$ cat src/rtl/voice_mixer.sv
// rtl/voice_mixer.sv - serial voice mixer: snapshot, per-voice volume, master shift, saturate
// Optional feature: define MIXER_CLIP_COUNT_EN to add the 16-bit saturating clip counter.
module voice_mixer #(
  parameter int NUM_VOICES = 4,
  parameter int BITDEPTH   = 14
) (
  input  logic                           clk,
  input  logic                           rst,
  input  logic                           sample_clock,
  input  logic [NUM_VOICES*BITDEPTH-1:0] voice_in,
  input  logic [3:0]                     addr,
  input  logic [31:0]                    data_in,
  input  logic                           wen,
  input  logic                           ren,
  output logic [31:0]                    data_out,
  output logic                           ready,
  output logic [BITDEPTH-1:0]            pcm,
  output logic                           pcm_valid,
  output logic                           overrun
);
  localparam int ACC_W  = BITDEPTH + 9 + $clog2(NUM_VOICES);
  localparam int PROD_W = BITDEPTH + 9;
  localparam logic signed [ACC_W-1:0] PMAX = ACC_W'((2 ** (BITDEPTH - 1)) - 1);
  localparam logic signed [ACC_W-1:0] PMIN = ACC_W'(-(2 ** (BITDEPTH - 1)));

  localparam logic [1:0] S_IDLE   = 2'd0;
  localparam logic [1:0] S_ACCUM  = 2'd1;
  localparam logic [1:0] S_OUTPUT = 2'd2;

  logic [1:0]              state_q, state_d;
  logic [3:0]              idx_q;
  logic signed [ACC_W-1:0] acc_q;
  logic [BITDEPTH-1:0]     snap_q [NUM_VOICES];
  logic [7:0]              vol_q  [NUM_VOICES];
  logic [2:0]              shift_q;
  logic                    overrun_q, sc_q, ready_q, pcm_valid_q;
  logic [BITDEPTH-1:0]     pcm_q;
  logic [31:0]             data_out_q, rd_data;
  logic [15:0]             clip_cnt;

  logic                     tick, last, frame_done, wr_commit, clr_overrun, clip_hi, clip_lo;
  logic [BITDEPTH-1:0]      sample_cur, clamped, pcm_d;
  logic [7:0]               vol_cur;
  logic signed [BITDEPTH-1:0] s_cur;
  logic signed [PROD_W-1:0] prod;
  logic signed [ACC_W-1:0]  acc_sum, shifted;
  logic                     unused_ok;

  assign tick        = sample_clock & ~sc_q;
  assign last        = (idx_q == 4'(NUM_VOICES - 1));
  assign frame_done  = (state_q == S_ACCUM) && last;
  assign wr_commit   = wen & ~ready_q;
  assign clr_overrun = wr_commit && (addr == 4'hE) && data_in[8];
  assign unused_ok   = ^{data_in[31:9], data_in[7:3]};

  // Volume is read live from the register file for the voice being accumulated.
  always_comb begin
    sample_cur = '0;
    vol_cur    = '0;
    for (int i = 0; i < NUM_VOICES; i++) begin
      if (idx_q == 4'(i)) begin
        sample_cur = snap_q[i];
        vol_cur    = vol_q[i];
      end
    end
    s_cur   = {~sample_cur[BITDEPTH-1], sample_cur[BITDEPTH-2:0]};
    prod    = PROD_W'(s_cur) * PROD_W'($signed({1'b0, vol_cur}));
    acc_sum = acc_q + ACC_W'(prod);
    shifted = acc_sum >>> (4'd8 + {1'b0, shift_q});
    clip_hi = (shifted > PMAX);
    clip_lo = (shifted < PMIN);
    if (clip_hi)      clamped = {1'b0, {(BITDEPTH-1){1'b1}}};
    else if (clip_lo) clamped = {1'b1, {(BITDEPTH-1){1'b0}}};
    else              clamped = shifted[BITDEPTH-1:0];
    pcm_d = {~clamped[BITDEPTH-1], clamped[BITDEPTH-2:0]};
  end

  always_comb begin
    state_d = state_q;
    case (state_q)
      S_IDLE:  if (tick) state_d = S_ACCUM;
      S_ACCUM: if (last) state_d = S_OUTPUT;
      default: state_d = S_IDLE;
    endcase
  end

  always_ff @(posedge clk) begin
    if (rst) begin
      state_q     <= S_IDLE;
      idx_q       <= '0;
      acc_q       <= '0;
      pcm_q       <= {1'b1, {(BITDEPTH-1){1'b0}}};
      pcm_valid_q <= 1'b0;
      sc_q        <= 1'b0;
      for (int i = 0; i < NUM_VOICES; i++) snap_q[i] <= '0;
    end else begin
      state_q     <= state_d;
      sc_q        <= sample_clock;
      pcm_valid_q <= 1'b0;
      if (state_q == S_IDLE && tick) begin
        for (int i = 0; i < NUM_VOICES; i++) snap_q[i] <= voice_in[i*BITDEPTH +: BITDEPTH];
        acc_q <= '0;
        idx_q <= '0;
      end else if (state_q == S_ACCUM) begin
        acc_q <= acc_sum;
        idx_q <= idx_q + 4'd1;
        if (last) begin
          pcm_q       <= pcm_d;
          pcm_valid_q <= 1'b1;
        end
      end
    end
  end

`ifdef MIXER_CLIP_COUNT_EN
  logic [15:0] clip_cnt_q;
  assign clip_cnt = clip_cnt_q;
  always_ff @(posedge clk) begin
    if (rst) begin
      clip_cnt_q <= '0;
    end else begin
      if (clr_overrun) clip_cnt_q <= '0;
      if (frame_done && (clip_hi || clip_lo) && clip_cnt_q != 16'hFFFF)
        clip_cnt_q <= clip_cnt_q + 16'd1;
    end
  end
`else
  assign clip_cnt = 16'h0000;
`endif

  always_comb begin
    rd_data = '0;
    case (addr)
      4'hE:    rd_data = {29'b0, shift_q};
      4'hF:    rd_data = {clip_cnt, 15'b0, overrun_q};
      default: begin
        for (int i = 0; i < NUM_VOICES; i++)
          if (addr == 4'(i)) rd_data = {24'b0, vol_q[i]};
      end
    endcase
  end

  always_ff @(posedge clk) begin
    if (rst) begin
      for (int i = 0; i < NUM_VOICES; i++) vol_q[i] <= 8'h80;
      shift_q    <= '0;
      overrun_q  <= 1'b0;
      ready_q    <= 1'b0;
      data_out_q <= '0;
    end else begin
      ready_q <= wen | ren;
      if (wr_commit) begin
        for (int i = 0; i < NUM_VOICES; i++)
          if (addr == 4'(i)) vol_q[i] <= data_in[7:0];
        if (addr == 4'hE) shift_q <= data_in[2:0];
      end
      // Set after clear so a same-cycle overrun is not lost.
      if (clr_overrun) overrun_q <= 1'b0;
      if (tick && state_q != S_IDLE) overrun_q <= 1'b1;
      if (ren) data_out_q <= rd_data;
    end
  end

  assign ready     = ready_q & (wen | ren);
  assign data_out  = data_out_q;
  assign pcm       = pcm_q;
  assign pcm_valid = pcm_valid_q;
  assign overrun   = overrun_q;
endmodule
$ cat config.mk
export PLATFORM = asap7
export DESIGN_NAME = voice_mixer
export DESIGN_NICKNAME = d
export VERILOG_FILES = /design/src/rtl/voice_mixer.sv
export SDC_FILE = /design/constraint.sdc
export NUM_CORES = 1
export LEC_CHECK = 0
export ABC_AREA = 1
export BUFFER_PORTS_ARGS = -buffer_cell BUFx2_ASAP7_75t_R
export CAP_MARGIN = 30
export CORE_ASPECT_RATIO = 0.8
export CORE_UTILIZATION = 55
export CORNER = BC
export DETAILED_ROUTE_END_ITERATION = 16
export PLACE_DENSITY = 0.8
export SLEW_MARGIN = 15
export SYNTH_ARGS = -nofsm -noshare
export SYNTH_HDL_FRONTEND = slang
export SYNTH_SLANG_ARGS = --single-unit
$ cat constraint.sdc
# times in ps, capacitances in fF
create_clock -name clk -period 774 [get_ports clk]
set_input_delay 116.1 -clock clk [delete_from_list [all_inputs] [get_ports clk]]
set_output_delay 116.1 -clock clk [all_outputs]
set_load 3 [all_outputs]
$ cat asap7_excerpts/config.mk
# From asap7/config.mk (excerpt)
# The design's config.mk overrides what is set with ?=.
export DONT_USE_CELLS          = *x1p*_ASAP7* *xp*_ASAP7*
export DONT_USE_CELLS          += SDF* ICG*
export IO_PLACER_H             ?= M4
export IO_PLACER_V             ?= M5
export MIN_ROUTING_LAYER       ?= M2
export MIN_CLK_ROUTING_LAYER   ?= M4
export MAX_ROUTING_LAYER       ?= M7
$ cat asap7_excerpts/tech.lef
# From asap7/lef/asap7_tech_1x_201209.lef (excerpt)
LAYER M1
  TYPE ROUTING ;
  DIRECTION VERTICAL ;
  PITCH 0.036 ;
  WIDTH 0.018 ;
END M1
LAYER M2
  TYPE ROUTING ;
  DIRECTION HORIZONTAL ;
  WIDTH 0.018 ;
  PITCH 0.045 0.036 ;
END M2
LAYER M3
  TYPE ROUTING ;
  DIRECTION VERTICAL ;
  PITCH 0.036 ;
  WIDTH 0.018 ;
END M3
LAYER M4
  TYPE ROUTING ;
  DIRECTION HORIZONTAL ;
  PITCH 0.048 ;
  WIDTH 0.024 ;
END M4
LAYER M5
  TYPE ROUTING ;
  DIRECTION VERTICAL ;
  PITCH 0.048 ;
  WIDTH 0.024 ;
END M5
LAYER M6
  TYPE ROUTING ;
  DIRECTION HORIZONTAL ;
  PITCH 0.064 ;
  WIDTH 0.032 ;
END M6
LAYER M7
  TYPE ROUTING ;
  DIRECTION VERTICAL ;
  PITCH 0.064 ;
  WIDTH 0.032 ;
  TYPE ROUTING ;
  DIRECTION VERTICAL ;
END M7
# From asap7/lef/asap7sc7p5t_28_R_1x_220121a.lef (excerpt)
SITE asap7sc7p5t
  CLASS CORE ;
  SIZE 0.054 BY 0.270 ;
END asap7sc7p5t
$ cat asap7_excerpts/setRC.tcl
# From asap7/setRC.tcl (excerpt)
# Resistance in kohm and capacitance in fF, per um of wire. Final timing uses extracted values instead.
set_layer_rc -layer M2 -resistance 4.62311E-02 -capacitance 1.84542E-01
set_layer_rc -layer M3 -resistance 3.63251E-02 -capacitance 1.53955E-01
set_layer_rc -layer M4 -resistance 2.03083E-02 -capacitance 1.89434E-01
set_layer_rc -layer M5 -resistance 1.93005E-02 -capacitance 1.71593E-01
set_layer_rc -layer M6 -resistance 1.18619E-02 -capacitance 1.76146E-01
set_layer_rc -layer M7 -resistance 1.25311E-02 -capacitance 1.47030E-01
set_wire_rc -signal -resistance 3.23151E-02 -capacitance 1.73323E-01
set_wire_rc -clock -resistance 5.13971E-02 -capacitance 1.44549E-01
$ cat asap7_excerpts/cells.lib
/* Parts of the Liberty data used for synthesis and timing (excerpt, values as in the source).
   Cells: for some kinds of gate, the type with the most total area after synthesis of run 1. It
   also covers part of the worst setup path after layout of run 1. Delay tables are given for some
   arcs of that path. Units and nominal conditions, the same in each file, are given once.
   Everything else is left out. */
/* asap7/lib/NLDM/asap7sc7p5t_INVBUF_RVT_FF_nldm_220122.lib.gz */
library (asap7sc7p5t_INVBUF_RVT_FF_nldm_211120) {
  delay_model : table_lookup;
  capacitive_load_unit (1,ff);
  leakage_power_unit : "1pW";
  time_unit : "1ps";
  voltage_unit : "1V";
  input_threshold_pct_fall : 50;
  input_threshold_pct_rise : 50;
  nom_temperature : 0;
  nom_voltage : 0.77;
  output_threshold_pct_fall : 50;
  output_threshold_pct_rise : 50;
  slew_lower_threshold_pct_fall : 10;
  slew_lower_threshold_pct_rise : 10;
  slew_upper_threshold_pct_fall : 90;
  slew_upper_threshold_pct_rise : 90;
  operating_conditions (PVT_0P77V_0C) {
    process : 1;
    temperature : 0;
    voltage : 0.77;
  }
  lu_table_template (delay_template_7x7_x1) {
    variable_1 : input_net_transition;
    variable_2 : total_output_net_capacitance;
  }
  cell (INVx1_ASAP7_75t_R) {
    area : 0.04374;
    leakage_power () {
      value : 32.6162;
    }
    pin (Y) {
      direction : output;
      function : "!A";
      max_capacitance : 46.08;
    }
    pin (A) {
      direction : input;
      capacitance : 0.683716;
    }
  }
  cell (INVx2_ASAP7_75t_R) {
    area : 0.05832;
    pin (Y) {
      direction : output;
      function : "!A";
      max_capacitance : 92.16;
      timing () {
        related_pin : "A";
        timing_sense : negative_unate;
        timing_type : combinational;
        cell_rise (delay_template_7x7_x1) {
          index_1 ("5, 10, 20, 40, 80, 160, 320");
          index_2 ("1.44, 2.88, 5.76, 11.52, 23.04, 46.08, 92.16");
          values ( \
            "4.89116, 6.83512, 10.7036, 18.2808, 33.4802, 63.7118, 124.294", \
            "6.27745, 8.52927, 12.3304, 19.9639, 35.1223, 65.3697, 125.889", \
            "8.25895, 11.2629, 15.8389, 23.4689, 38.5453, 68.7406, 129.233", \
            "10.978, 14.9511, 21.1601, 30.3434, 45.7047, 75.9444, 136.188", \
            "14.7425, 20.1642, 28.4331, 40.8575, 59.4439, 89.9515, 150.031", \
            "20.3441, 27.3995, 38.5863, 55.3843, 80.322, 117.479, 178.268", \
            "28.7247, 38.2065, 52.6754, 75.2637, 109.333, 159.068, 234.122" \
          );
        }
      }
    }
    pin (A) {
      direction : input;
      capacitance : 1.32045;
    }
  }
}
/* asap7/lib/NLDM/asap7sc7p5t_OA_RVT_FF_nldm_211120.lib.gz */
library (asap7sc7p5t_OA_RVT_FF_nldm_211120) {
  lu_table_template (delay_template_7x7_x1) {
    variable_1 : input_net_transition;
    variable_2 : total_output_net_capacitance;
  }
  cell (OAI21x1_ASAP7_75t_R) {
    area : 0.11664;
    pin (Y) {
      direction : output;
      function : "(!A1 * !A2) + (!B)";
      max_capacitance : 46.08;
      timing () {
        related_pin : "A2";
        timing_sense : negative_unate;
        timing_type : combinational;
        cell_rise (delay_template_7x7_x1) {
          index_1 ("5, 10, 20, 40, 80, 160, 320");
          index_2 ("0.72, 1.44, 2.88, 5.76, 11.52, 23.04, 46.08");
          values ( \
            "7.62249, 9.5004, 13.1941, 20.5259, 35.1274, 64.3086, 122.646", \
            "8.79694, 10.7015, 14.4116, 21.754, 36.3768, 65.5727, 123.861", \
            "10.6223, 12.7978, 16.8088, 24.1873, 38.8103, 68.0325, 126.366", \
            "13.2696, 15.9262, 20.5735, 28.794, 43.4584, 72.717, 131.206", \
            "17.2274, 20.5181, 26.2519, 36.0986, 52.9224, 82.4706, 140.835", \
            "23.354, 27.4966, 34.5892, 46.7621, 66.4664, 100.974, 160.968", \
            "32.9131, 38.2257, 47.4283, 62.7154, 87.3468, 128.026, 197.173" \
          );
        }
      }
    }
    pin (A1) {
      direction : input;
      capacitance : 1.23921;
    }
    pin (A2) {
      direction : input;
      capacitance : 1.07892;
    }
    pin (B) {
      direction : input;
      capacitance : 1.37889;
    }
  }
}
/* asap7/lib/NLDM/asap7sc7p5t_SIMPLE_RVT_FF_nldm_211120.lib.gz */
library (asap7sc7p5t_SIMPLE_RVT_FF_nldm_250407) {
  cell (FAx1_ASAP7_75t_R) {
    area : 0.20412;
    cell_leakage_power : 145.43;
    leakage_power () {
      value : 145.43;
    }
    pin (CON) {
      direction : output;
      function : "(!A * !B) + (!A * !CI) + (!B * !CI)";
      max_capacitance : 46.08;
    }
    pin (SN) {
      direction : output;
      function : "(A * B * !CI) + (A * !B * CI) + (!A * B * CI) + (!A * !B * !CI)";
      max_capacitance : 46.08;
    }
    pin (A) {
      direction : input;
      capacitance : 2.04328;
    }
    pin (B) {
      direction : input;
      capacitance : 2.24198;
    }
    pin (CI) {
      direction : input;
      capacitance : 1.65129;
    }
  }
  cell (NOR2x1_ASAP7_75t_R) {
    area : 0.08748;
    cell_leakage_power : 45.8729;
    leakage_power () {
      value : 45.8729;
    }
    pin (Y) {
      direction : output;
      function : "(!A * !B)";
      max_capacitance : 46.08;
    }
    pin (A) {
      direction : input;
      capacitance : 1.08944;
    }
    pin (B) {
      direction : input;
      capacitance : 1.10419;
    }
  }
}
/* asap7/lib/NLDM/asap7sc7p5t_SEQ_RVT_FF_nldm_220123.lib */
library (asap7sc7p5t_SEQ_RVT_FF_nldm_220123) {
  cell (DFFHQNx1_ASAP7_75t_R) {
    area : 0.2916;
    leakage_power () {
      value : 150.698;
    }
    pin (QN) {
      direction : output;
      function : "IQN";
      max_capacitance : 46.08;
    }
    pin (CLK) {
      direction : input;
      capacitance : 0.52201;
    }
    pin (D) {
      direction : input;
      capacitance : 0.62135;
    }
    ff (IQN,IQNN) {
      clocked_on : "CLK";
      next_state : "!D";
    }
  }
}
Word-level counts from Yosys, hierarchy flattened
Memory sizes are Yosys's and may differ from the RTL's.
Cells that the tools add are included.
- $add $sub $neg: 3
- multipliers: 1
- order comparisons: 2
- equality and inequality tests: 11
- shift-type cells: 1
- muxes and demuxes: 50
- bitwise operators: 18
- reduce and logical (&&, ||, !) cells: 14
- operators by type and width (kind ; number):
    14-bit 2-to-1 mux ; 10
    32-bit 2-to-1 mux ; 3
    8-bit 2-to-1 mux ; 9
    32-bit case mux with 2 select lines ; 1
    25-bit by 23-bit adder with 25-bit output ; 1
    25-bit by 14-bit > comparator with 1-bit output, second input constant ; 1
    25-bit by 14-bit less-than comparator with 1-bit output, second input constant ; 1
    25-bit by 4-bit >>> shifter with 25-bit output ; 1
    1-bit 2-to-1 mux ; 24
    14-bit by 9-bit multiplier with 23-bit output ; 1
    4-bit by 2-bit equality test with 1-bit output, second input constant ; 4
    1-bit bitwise OR ; 9
    4-bit by 1-bit equality test with 1-bit output, second input constant ; 2
    4-bit equality test, second input constant ; 2
    4-bit zero test ; 2
    1-bit NOT ; 6
    4-bit by 1-bit adder with 4-bit output, second input constant ; 1
    4-bit by 3-bit adder with 4-bit output, first input constant ; 1
    1-bit logical AND ; 4
    2-bit 2-to-1 mux ; 2
    2-bit != test, second input constant ; 2
    2-bit case mux with 2 select lines ; 1
    2-bit AND reduction ; 2
    2-bit nonzero test ; 2
    other kinds (6) ; 8
- bits in registers: 84
- RAM bits: 88
- input bits: 97
- logic and storage cells: 112
- memories: 2
- memory list (memory ; words ; bits a word ; rd ports ; clocked after Yosys merged registers in ; wr ports ; line ; source):
    snap_q ; 4 ; 14 ; 4 ; 0 ; 4 ; 33 ; logic [BITDEPTH-1:0] snap_q [NUM_VOICES];
    vol_q ; 4 ; 8 ; 4 ; 0 ; 4 ; 34 ; logic [7:0] vol_q [NUM_VOICES];

Depth between registers and ports, before layout
Gate-level depths: netlist of run 1.
- depth in word-level cells: 13
- mapped depth: 41
- depth with buffers taken out: 38

Worst setup path before layout of run 1
OpenSTA, ideal clock, no wires.
- path kind: reg-to-reg
- start point: register idx_q[0]
- end point: register pcm_q[10], in the netlist pcm[10]
- setup time: 15.3 ps
- arrival time: 806.3 ps
- path slack: -47.6 ps
- stages on the path, launching flop included: 31
- clock period less this slack: 821.6 ps
- cell sequence: DFFHQNx1 -> NAND2x2 -> NOR2x2 -> BUFx2 -> AND2x2 -> OR4x1 -> BUFx2 -> AND2x2 -> XNOR2x2 -> NOR2x1 -> AO21x1 -> FAx1 -> FAx1 -> FAx1 -> INVx1 -> FAx1 -> XNOR2x2 -> AO21x1 -> AO21x1 -> AO21x1 -> NAND2x1 -> AOI21x1 -> INVx1 -> OAI21x1 -> XOR2x2 -> AOI21x1 -> AOI21x1 -> OAI21x1 -> BUFx6f -> NAND2x1 -> AOI21x1
- word-level cells in the longest chain between the ends: 12
- RTL lines (what ; line ; source):
    start: declaration ; 31 ; logic [3:0] idx_q;
    start signal: assignment ; 106 ; idx_q <= idx_q + 4'd1;
    4-bit zero test ; 61 ; if (idx_q == 4'(i)) begin
    14-bit 2-to-1 mux (4 in series) ; 61 ;
    1-bit NOT ; 66 ; s_cur = {~sample_cur[BITDEPTH-1], sample_cur[BITDEPTH-2:0]};
    14-bit by 9-bit multiplier with 23-bit output ; 67 ; prod = PROD_W'(s_cur) * PROD_W'($signed({1'b0, vol_cur}));
    25-bit by 23-bit adder with 25-bit output ; 68 ; acc_sum = acc_q + ACC_W'(prod);
    25-bit by 4-bit >>> shifter with 25-bit output ; 69 ; shifted = acc_sum >>> (4'd8 + {1'b0, shift_q});
    25-bit by 14-bit less-than comparator with 1-bit output ; 71 ; clip_lo = (shifted < PMIN);
    14-bit 2-to-1 mux ; 73 ; else if (clip_lo) clamped = {1'b1, {(BITDEPTH-1){1'b0}}};
    14-bit 2-to-1 mux ; 72 ; if (clip_hi) clamped = {1'b0, {(BITDEPTH-1){1'b1}}};
    end signal: assignment ; 92 ; pcm_q <= {1'b1, {(BITDEPTH-1){1'b0}}};
    end signal: assignment ; 108 ; pcm_q <= pcm_d;
    end: declaration ; 37 ; logic [BITDEPTH-1:0] pcm_q;
Several ways; a longest one is shown, not always the timed one.
A chain may end at the register's enable or synchronous reset.

Worst setup path after layout of run 1
- start point: register idx_q[1]
- end point: register pcm_q[12], in the netlist pcm[12]
Same word-level chain as after synthesis.

The excerpt's cells in the synthesized netlist of run 1
- instances and area (cell ; number ; area (µm²)):
    DFFHQNx1 ; 148 ; 43.157
    FAx1 ; 100 ; 20.412
    INVx1 ; 339 ; 14.828
    NOR2x1 ; 129 ; 11.285
    OAI21x1 ; 27 ; 3.149
    INVx2 ; 4 ; 0.233
    other types (35) ; 774 ; 83.835
    total ; 1521 ; 176.899

Cell delays on the worst setup path of the routed design of run 1
With extracted wires. A load is pins plus wire; the timer also models wire resistance, so a delay can differ from the table's value at that load.
- path kind: reg-to-reg
- launch clock arrival: 65.5 ps
- arc by arc (cell ; pins ; transitions ; input wire delay (ps) ; input transition (ps) ; fanout ; load capacitance (fF) ; cell delay (ps)):
    DFFHQNx2 ; CLK->QN ; rise->fall ; 0.0 ; 14.0 ; 5 ; 9.98 ; 60.0
    NAND2x2 ; B->Y ; fall->rise ; 0.5 ; 41.5 ; 4 ; 9.03 ; 28.1
    NOR2x2 ; A->Y ; rise->fall ; 0.7 ; 37.8 ; 6 ; 6.94 ; 22.6
    AND2x4 ; A->Y ; fall->fall ; 0.8 ; 28.3 ; 1 ; 0.96 ; 19.9
    OR4x1 ; B->Y ; fall->fall ; 0.1 ; 5.4 ; 3 ; 4.04 ; 34.2
    INVx2 ; A->Y ; fall->rise ; 0.7 ; 27.8 ; 5 ; 6.12 ; 18.2
    NOR2x1 ; A->Y ; rise->fall ; 0.5 ; 24.6 ; 1 ; 2.38 ; 16.5
    FAx1 ; B->CON ; fall->rise ; 0.2 ; 21.2 ; 1 ; 0.75 ; 19.8
    FAx1 ; CON->SN ; rise->fall ; 0.0 ; 26.2 ; 1 ; 0.74 ; 12.0
    INVx1 ; A->Y ; fall->rise ; 0.1 ; 21.1 ; 1 ; 1.75 ; 12.7
    FAx1 ; CI->SN ; rise->fall ; 0.1 ; 15.9 ; 1 ; 1.27 ; 36.2
    INVx1 ; A->Y ; fall->rise ; 0.2 ; 29.4 ; 1 ; 2.06 ; 15.6
    [... 10 more ...] ; - ; - ; - ; - ; - ; - ; -
    AO21x1 ; A2->Y ; rise->rise ; 0.5 ; 20.2 ; 2 ; 2.16 ; 20.3
    NAND2x1 ; B->Y ; rise->fall ; 0.2 ; 16.5 ; 1 ; 1.34 ; 8.9
    AOI21x1 ; A2->Y ; fall->rise ; 0.2 ; 11.4 ; 2 ; 2.28 ; 13.0
    INVx1 ; A->Y ; rise->fall ; 0.3 ; 19.2 ; 1 ; 1.19 ; 9.0
    OAI21x1 ; A2->Y ; fall->rise ; 0.1 ; 10.8 ; 2 ; 1.97 ; 12.2
    XOR2x2 ; A->Y ; rise->fall ; 0.2 ; 19.4 ; 5 ; 6.19 ; 30.5
    AOI21x1 ; A2->Y ; fall->rise ; 0.4 ; 20.7 ; 2 ; 2.36 ; 15.4
    AOI21x1 ; A2->Y ; rise->fall ; 0.2 ; 36.5 ; 3 ; 3.47 ; 16.8
    NAND3x1 ; C->Y ; fall->rise ; 0.4 ; 35.0 ; 1 ; 1.14 ; 21.4
    AOI21x1 ; A2->Y ; rise->fall ; 0.1 ; 22.1 ; 2 ; 2.91 ; 13.6
    BUFx6f ; A->Y ; fall->fall ; 0.1 ; 29.4 ; 7 ; 8.98 ; 20.8
    AOI21x1 ; A2->Y ; fall->rise ; 2.5 ; 14.9 ; 1 ; 0.67 ; 9.5
- arrival time: 812.5 ps
- required time: 828.8 ps
- path slack: 16.3 ps

==> impl_metrics.tcl, run 1 <==
set metrics [dict create \
    outcome "complete, no violations" \
    slowest_delay_ps 60 \
    synth_compound_area_frac 0.233 \
    syn_area_um2 177 \
    worstSetupPathType "reg -> reg" \
    drt-m2-wl_mm 1.23 \
    clkLatencyLatePin_ps 70 \
    row_count 59 \
    grt_max_degree 74 \
    grtUsageTotal 0.109 \
    wl_mm 3.68 \
    period_share 0.979 \
    p_leak_nw 141 \
    tritoncts "done" \
    gp_congestion 0.587 \
    avgSynthCellArea_um2 0.116 \
    dr_wl_m3_mm 1.90 \
    critPathArrivalTime_ps 813 \
    clock_path_buffers 2 \
    ant_nets 0 \
    worst-r2r-cell-count 32 \
    synth_xor_xnor_area_share 0.0708 \
    crit_slowest_cell "DFFHQNx2" \
    n_antenna_cell 0 \
    area_growth_pct 13.2 \
    swShare 0.362 \
    synth_fa_ha_area_frac 0.117 \
    layout-drive-gt1-share 0.307 \
    end_kind "register" \
    port_buffers 98 \
    synthDistinctLibCells 41 \
    crit_required_ps 829 \
    htreeDepth 4 \
    worst_slew_pin_slew_ps 199 \
    hold_path_end "vol_q[3][7]" \
    synth-simple-area-share 0.209 \
    synth_comb_area_leader "compound AO/OA/AOI/OAI gates" \
    powerDensity_mw_per_mm2 4440 \
    dpl.cell_count 1705 \
    cts_buffers 17 \
    wire_per_inst_um 2.03 \
    nets 1882 \
    grt_pass1_vias 11900 \
    grt_pass1_wl_mm 5.74 \
    fp.dieArea_um2 398 \
    initial_utilization 0.556 \
    yosys_register_bits 148 \
    ys_seq_area_frac 0.244 \
    setup_viol 0 \
    synthCells 1521 \
    ir_worst_vdd_v 0.00223 \
    rr_startpoint "idx_q[1]" \
    clock-sinks 148 \
    vias_per_cell 7.24 \
    drv_slew 0 \
    yosys_warnings 1 \
    cts_root_buf "BUFx4" \
    tns_ps 0 \
    io_pins 146 \
    fp.dieW_um 22.1 \
    setup.worst_path.start_class "register" \
    rrSetupSlack_ps 16 \
    dp_hpwl_mm 2.70 \
    hold_slack_ps 40.6 \
    drc 0 \
    seq_power_share 0.349 \
    skew_ps 10.5 \
    whs_path_depth 1 \
    stdcell_count 1816 \
    utilization 0.629 \
    cap_violations 0 \
    p_sw_mw 0.322 \
    r2r_end "pcm[12]" \
    core_um2 318 \
    p_int_mw 0.567 \
    path_delay_family "simple AND/OR/NAND/NOR gates" \
    maxSlewHeadroom 0.378 \
    fmax_mhz 1320 \
    power_mw 0.889 \
    wl_m4_um 453 \
    comb_power_share 0.306 \
    hold_path_class "reg -> reg" \
    path_clk_slew_ps 16 \
    min_period_ps 758 \
    min_from "vol_q[3][7]" \
    vias 13100 \
    finalHoldViolCount 0 \
    overflow 0 \
    drt-initial-drc-count 387 \
    p_clk_frac 0.345 \
    fp.dieH_um 18.0 \
    path_buf_inv 7 \
    ctsHoldBuffers 0 \
    maxUsedRoutingLayer "M5" \
    first_pass_iters 4 \
    cp_max_fo 7 \
]
[through the flow]
step | worst slack [ps] | instance area (µm²)
3_3_place_gp | -16.7 | 185
5_1_grt | -10.1 | 200
2_1_floorplan | -8.94 | 178
3_5_place_dp | -24.2 | 185
4_1_cts | 2.54 | 193
6_report | 16.3 | 200
[power groups by stage]
stage | logic (mW) | clock network [mW] | registers (mW)
CTS | 0.252 | 0.306 | 0.311
global route | 0.283 | 0.315 | 0.311
floorplan | 0.223 | 0 | 0.320
detailed placement | 0.250 | 0 | 0.321
global placement | 0.247 | 0 | 0.321
finish | 0.272 | 0.306 | 0.311
[metal layers]
layer / GRT usage / vias to the layer above
M3: 0.232 / 982
M7: 0 / -
M6: 0 / 0
M4: 0.0235 / 119
M5: 0.0204 / 0
M1: - / 4884
M2: 0.255 / 7158
[cells in the final DEF (no fill, tap or decap), types with 14 or more instances in the layout]
master | synthesis | final
BUFx2 | 79 | 98
DFFHQNx1 | 148 | 145
OAI21x1 | 27 | 27
XNOR2x2 | 16 | 16
AOI21x1 | 54 | 54
AND3x1 | 20 | 20
BUFx3 | 2 | 97
INVx1 | 339 | 334
BUFx10 | 0 | 16
NOR2x1 | 129 | 127
AO22x1 | 65 | 65
AO21x1 | 102 | 101
NAND2x2 | 7 | 14
FAx1 | 100 | 100
TIELOx1 | 1 | 24
AND2x2 | 108 | 104
XOR2x2 | 61 | 61
NAND2x1 | 93 | 86
OA21x2 | 33 | 33
AO32x1 | 44 | 44
[sequential cells by signal (all words and copies together) (netlist names), 2 cells and up]
name / flops
acc_q: 25
data_out: 8
idx_q: 4
pcm: 14
shift_q: 3
snap_q: 56
state_q: 2
vol_q: 32
[worst max-delay path by stage]
stage	from	end	depth (start not counted)
6_report	idx_q[1]	pcm[12]	32
5_1_grt	idx_q[1]	pcm[12]	32
4_1_cts	idx_q[0]	pcm[0]	34
3_5_place_dp	idx_q[1]	pcm[5]	33
3_3_place_gp	idx_q[1]	pcm[12]	33
2_1_floorplan	idx_q[0]	pcm[10]	29
[kinds of logic (layout without fill, tap and decap cells)]
| group | after synthesis | in the layout |
|---|---|---|
| flops | 148 | 148 |
| xor+xnor | 78 | 78 |
| fa+ha+maj | 102 | 102 |
| compound gates | 366 | 366 |
| simple gates | 392 | 394 |
| buf+inv | 434 | 586 |
| other cells | 1 | 24 |
[cells in the mapped netlist, drive strengths merged]
cell | count | area, µm²
NOR2 | 137 | 12.5
OAI22 | 3 | 0.437
OA211 | 11 | 1.28
XNOR2 | 17 | 2.74
AND4 | 2 | 0.204
AO21 | 102 | 8.92
AO22 | 65 | 8.53
DFFHQN | 148 | 43.2
AOI22 | 4 | 0.583
OAI21 | 27 | 3.15
INV | 346 | 15.3
AND3 | 20 | 1.75
MAJ | 2 | 0.262
NAND2 | 100 | 9.16
NOR3 | 13 | 2.22
AND2 | 108 | 9.45
AOI211 | 1 | 0.175
AOI221 | 3 | 0.612
BUF | 88 | 6.91
AOI21 | 54 | 6.30
OR3 | 1 | 0.0875
TIELO | 1 | 0.0437
NAND3 | 8 | 1.41
OA21 | 33 | 3.37
AND5 | 1 | 0.117
AO221 | 18 | 2.62
XOR2 | 61 | 9.78
OR4 | 2 | 0.204
AO32 | 44 | 5.13
FA | 100 | 20.4
OA22 | 1 | 0.146
[worst reg2reg max path: cells and delay by family (launching register included)]
family / cells / stage delay (ps)
xor gates and xnor gates: 2 / 65
buffers and inverters: 7 / 107
DFF: 1 / 60
and+or+nand+nor: 10 / 205
adders and majority gates: 5 / 182
AOI/OAI and AO/OA: 8 / 128
[area by class of cell]
cell class                 count  area (µm²)
fill                        1476         118
inverter                     346        15.4
multi-input combinational    940         113
tie                           24        1.05
clock buffer                  17        3.37
clock inverter                15        3.82
tap                          118        3.44
sequential                   148        43.2
timing repair buffer         208        17.4
[what timing repair did]
action                     in CTS  in global routing
pin swaps                       6                 48
hold endpoints to repair        0                  0
gates resized for setup         2                 36
setup endpoints to repair      13                 13
cloned                          0                  3
setup buffers                   6                 70
Note: power is estimated with default switching activity, not from simulation.
==> inputs of run 2 (changes only) <==
--- a/config.mk
+++ b/config.mk
@@ -6,13 +6,14 @@
 export NUM_CORES = 1
 export LEC_CHECK = 0
 export ABC_AREA = 1
-export BUFFER_PORTS_ARGS = -buffer_cell BUFx2_ASAP7_75t_R
+export BUFFER_PORTS_ARGS = -buffer_cell BUFx4_ASAP7_75t_R
 export CAP_MARGIN = 30
 export CORE_ASPECT_RATIO = 0.8
 export CORE_UTILIZATION = 55
 export CORNER = BC
 export DETAILED_ROUTE_END_ITERATION = 16
 export PLACE_DENSITY = 0.8
+export SKIP_LAST_GASP = 1
 export SLEW_MARGIN = 15
 export SYNTH_ARGS = -nofsm -noshare
 export SYNTH_HDL_FRONTEND = slang
==> impl_metrics.tcl, run 2 (synthesized netlist as in run 1, its figures left out) <==
set metrics [dict create \
    p_sw_mw 0.315 \
    clock_path_buffers 2 \
    crit_slowest_cell "DFFHQNx2" \
    ant_nets 0 \
    drt-m2-wl_mm 1.28 \
    end_kind "register" \
    area_growth_pct 14.3 \
    setup_viol 0 \
    n_antenna_cell 0 \
    p_clk_frac 0.346 \
    powerDensity_mw_per_mm2 4480 \
    worstSetupPathType "reg -> reg" \
    grt_pass1_vias 12000 \
    skew_ps 7.07 \
    largest_register_ffs 56 \
    slowest_delay_ps 52 \
    outcome "complete, no violations" \
    worst_slew_pin_slew_ps 192 \
    cts_root_buf "BUFx4" \
    vias_per_cell 7.09 \
    first_pass_iters 4 \
    regMostFlops "snap_q" \
    p_leak_nw 143 \
    grt_max_degree 74 \
    tritoncts "done" \
    hold_path_class "reg -> reg" \
    cap_violations 0 \
    min_period_ps 758 \
    setup.worst_path.start_class "register" \
    ctsHoldBuffers 0 \
    row_count 59 \
    dr_wl_m3_mm 1.79 \
    grt_pass1_wl_mm 5.70 \
    swShare 0.348 \
    wl_m4_um 431 \
    fp.dieW_um 22.1 \
    finalHoldViolCount 0 \
    p_int_mw 0.590 \
    wl_mm 3.58 \
    cp_max_fo 7 \
    comb_power_share 0.311 \
    htreeDepth 4 \
    drv_slew 0 \
    tns_ps 0 \
    grtUsageTotal 0.109 \
    largestRegisters "snap_q (56), vol_q (32), acc_q (25)" \
    crit_required_ps 828 \
    clkLatencyLatePin_ps 66 \
    seq_power_share 0.343 \
    fp.dieH_um 18.0 \
    period_share 0.979 \
    port_buffers 98 \
    maxSlewHeadroom 0.401 \
    dp_hpwl_mm 2.71 \
    layout-drive-gt1-share 0.302 \
    cts_buffers 17 \
    drt-initial-drc-count 303 \
    clock-sinks 148 \
    nets 1874 \
    layout_commonest_cell "INVx1" \
    final_cell_mix "332 x INVx1, 147 x DFFHQNx1, 127 x NOR2x1, 103 x AND2x2, 101 x AO21x1" \
    fp.dieArea_um2 398 \
    initial_utilization 0.556 \
    drc 0 \
    gp_congestion 0.578 \
    path_clk_slew_ps 14 \
    critPathArrivalTime_ps 811 \
    core_um2 318 \
    fmax_mhz 1320 \
    ir_worst_vdd_v 0.00246 \
    overflow 0 \
    nFillCells 1491 \
    vias 12800 \
    io_pins 146 \
    wire_per_inst_um 1.98 \
    hold_slack_ps 40.3 \
]
==> run 2: cell count changes in the layout (fill, tap and decap cells not counted), sizes merged <==
cell	previous run	this run
CKINVDC	9	6
INV	352	354
NOR2	139	137
BUF	225	220
==> run 2: worst max-delay path: cells and delay by family (launching register included) <==
kind                     cells  cell delay, ps
buffers and inverters       11             163
AO/OA/AOI/OAI                9             141
adder cells (fa/ha/maj)      5             179
AND/OR/NAND/NOR             10             139
flip-flops                   1              52
XOR/XNOR                     2              64
==> run 2: layer usage <==
layer / part of all wire / vias up / GRT usage
M1: - / 4862 / -
M2: 0.36 / 6973 / 0.259
M3: 0.50 / 871 / 0.225
M4: 0.12 / 114 / 0.0252
M5: 0.023 / 0 / 0.0189
M6: 0 / 0 / 0
M7: 0 / - / 0
==> run 2: path summary, 6_finish.rpt <==
| kind | startpoint | to | slack, ps | cells after the start |
|---|---|---|---|---|
| max | idx_q[0] | pcm[1] | 16 | 37 |
| min reg2reg | vol_q[3][7] | vol_q[3][7] | 40 | 1 |
| max reg2reg | idx_q[0] | pcm[1] | 16 | 37 |
| min | vol_q[3][7] | vol_q[3][7] | 40 | 1 |
==> run 2: metrics by stage <==
stage / utilization / instances / total power [mW] / cell area [µm²] / setup slack (ps)
after floorplan: - / 1544 / 0.543 / 178 / -8.94
after global placement: 0.590 / 1706 / 0.574 / 188 / -1.28
after detailed placement: 0.590 / 1706 / 0.576 / 188 / -15.1
after CTS: 0.614 / 1746 / 0.885 / 195 / 1.41
after global routing: 0.635 / 1808 / 0.927 / 202 / -8.95
final: 0.635 / 1808 / 0.905 / 202 / 16.4
==> run 2: power groups by stage <==
stage | Clock, mW | Combinational (mW) | Sequential, mW
detailed placement | 0 | 0.255 | 0.321
global route | 0.323 | 0.292 | 0.311
global placement | 0 | 0.253 | 0.320
CTS | 0.315 | 0.259 | 0.311
finish | 0.313 | 0.281 | 0.311
floorplan | 0 | 0.223 | 0.320
==> run 2: timing repair <==
action,4_1_cts,5_1_grt
setup buffers,8,60
resized for setup,1,34
gates cloned,0,2
setup endpoints to repair,13,13
pin swaps,6,50
==> run 2: final cells by class <==
type,count,area [µm²],area share
clock buffer,18,3.81,0.0188
tap,118,3.44,0.0170
sequential,148,43.2,0.214
inverter,346,15.4,0.0763
timing repair buffer,202,20.0,0.0990
clock inverter,14,2.99,0.0148
tie,24,1.05,0.00519
multi-input combinational,938,112,0.555
==> inputs of run 3 (changes only) <==
--- a/config.mk
+++ b/config.mk
@@ -9,10 +9,12 @@
 export BUFFER_PORTS_ARGS = -buffer_cell BUFx4_ASAP7_75t_R
 export CAP_MARGIN = 30
 export CORE_ASPECT_RATIO = 0.8
+export CORE_MARGIN = 1.2
 export CORE_UTILIZATION = 55
 export CORNER = BC
 export DETAILED_ROUTE_END_ITERATION = 16
 export PLACE_DENSITY = 0.8
+export REMOVE_ABC_BUFFERS = 1
 export SKIP_LAST_GASP = 1
 export SLEW_MARGIN = 15
 export SYNTH_ARGS = -nofsm -noshare
==> impl_metrics.tcl, run 3 (synthesized netlist as in run 1, its figures left out) <==
set metrics [dict create \
    setup.worst_path.start_class "register" \
    critPathArrivalTime_ps 806 \
    worst_slew_pin_slew_ps 194 \
    dr_wl_m3_mm 1.78 \
    overflow 0 \
    core_um2 313 \
    critPathMostFrequentCell "AOI21x1" \
    port_buffers 98 \
    p_int_mw 0.600 \
    clock-sinks 148 \
    worstSetupPathType "reg -> reg" \
    crit_required_ps 828 \
    cp_max_fo 7 \
    swShare 0.336 \
    endpoint "pcm[1]" \
    cap_violations 0 \
    place_ws_ps -26.1 \
    tritoncts "done" \
    grt_max_degree 74 \
    timing.final.ws_setup_ps 22.2 \
    placed_area_um2 187 \
    final_area_um2 198 \
    ir_worst_vdd_v 0.00216 \
    outcome "complete, no violations" \
    htreeDepth 4 \
    area_growth_pct 12.1 \
    end_kind "register" \
    crit_slowest_cell "DFFHQNx2" \
    wire_per_inst_um 1.95 \
    finalHoldViolCount 0 \
    maxSlewHeadroom 0.393 \
    vias 12500 \
    cts_root_buf "BUFx4" \
    clock_path_buffers 2 \
    utilization 0.634 \
    fp.dieW_um 22.5 \
    fp.dieArea_um2 414 \
    setup_viol 0 \
    path_clk_slew_ps 18 \
    r2r_end "pcm[1]" \
    period_share 0.971 \
    largestRegisters "snap_q (56), vol_q (32), acc_q (25)" \
    power_mw 0.903 \
    grtUsageTotal 0.102 \
    final_cell_mix "335 x INVx1, 147 x DFFHQNx1, 129 x NOR2x1, 106 x AND2x2, 101 x AO21x1" \
    wl_mm 3.46 \
    drt-initial-drc-count 306 \
    crit_start "idx_q[0]" \
    drt-m2-wl_mm 1.20 \
    drc 0 \
    wl_m4_um 372 \
    comb_power_share 0.299 \
    regMostFlops "snap_q" \
    skew_ps 8.61 \
    ant_nets 0 \
    grt_pass1_wl_mm 5.69 \
    p_leak_nw 138 \
    rrSetupSlack_ps 22 \
    powerDensity_mw_per_mm2 4560 \
    grt_pass1_vias 12200 \
    cts_buffers 17 \
    rr_startpoint "idx_q[0]" \
    nets 1844 \
    largest_register_ffs 56 \
    p_clk_frac 0.357 \
    initial_utilization 0.565 \
    layout_commonest_cell "INVx1" \
    io_pins 146 \
    p_sw_mw 0.304 \
    drv_slew 0 \
    fp.dieH_um 18.4 \
    hold_path_class "reg -> reg" \
    min_period_ps 752 \
    gp_congestion 0.583 \
    vias_per_cell 7.05 \
    row_count 58 \
    ctsHoldBuffers 0 \
    worst-r2r-cell-count 34 \
    n_antenna_cell 0 \
    fmax_mhz 1330 \
    first_pass_iters 4 \
    seq_power_share 0.344 \
    layout-drive-gt1-share 0.286 \
    slowest_delay_ps 52 \
    dp_hpwl_mm 2.70 \
    clkLatencyLatePin_ps 68 \
]
## run 3: metrics by stage
step / hold slack, ps / TNS, ps / instances
2_1_floorplan: 38.2 / -1704 / 1456
3_3_place_gp: 40.0 / -239 / 1699
3_5_place_dp: 40.6 / -326 / 1699
4_1_cts: 41.0 / 0 / 1741
5_1_grt: 42.9 / -27.5 / 1776
6_report: 41.2 / 0 / 1776
## run 3: layout make-up
cell class	instances	area [µm²]
inverter	346	15.4
clock buffer	20	4.36
sequential	148	43.2
timing repair buffer	172	16.9
multi-input combinational	938	112
tap	116	3.38
fill	1557	115
tie	24	1.05
clock inverter	12	2.30
## run 3: metal layers
layer	track usage	vias to the layer above	part of all wire
M1	-	4801	-
M2	0.229	6816	0.35
M3	0.218	783	0.51
M4	0.0270	126	0.11
M5	0.0227	2	0.030
M6	0	0	0.0012
M7	0	-	0
## run 3: power by group through the flow
stage	clock, mW	combinational (mW)	sequential, mW
global route	0.332	0.282	0.311
detailed placement	0	0.254	0.321
global placement	0	0.252	0.320
floorplan	0	0.210	0.320
finish	0.323	0.270	0.311
CTS	0.323	0.257	0.311
## run 3: how the worst min path moves through the flow
stage	startpoint	to	slack (ps)	depth (start not counted)
floorplan	vol_q[3][7]	vol_q[3][7]	38	1
global route	vol_q[1][7]	vol_q[1][7]	43	1
detailed placement	vol_q[3][7]	vol_q[3][7]	41	1
global placement	vol_q[3][7]	vol_q[3][7]	40	1
CTS	vol_q[3][7]	vol_q[3][7]	41	1
finish	vol_q[1][7]	vol_q[1][7]	41	1
## run 3: worst max-delay path: cells and delay by family, from the launching register on
kind / cells / cell delay, ps
fa+ha+maj: 5 / 182
compound gates: 10 / 167
buf+inv: 9 / 139
simple gates: 8 / 124
xor+xnor: 2 / 63
flops: 1 / 52
## run 3: what timing repair did
action	4_1_cts	5_1_grt
endpoints found under the hold margin	0	0
endpoints found under the setup margin	13	13
cloned	0	2
gates resized for setup	4	18
setup buffers	10	33
pin swaps	5	41
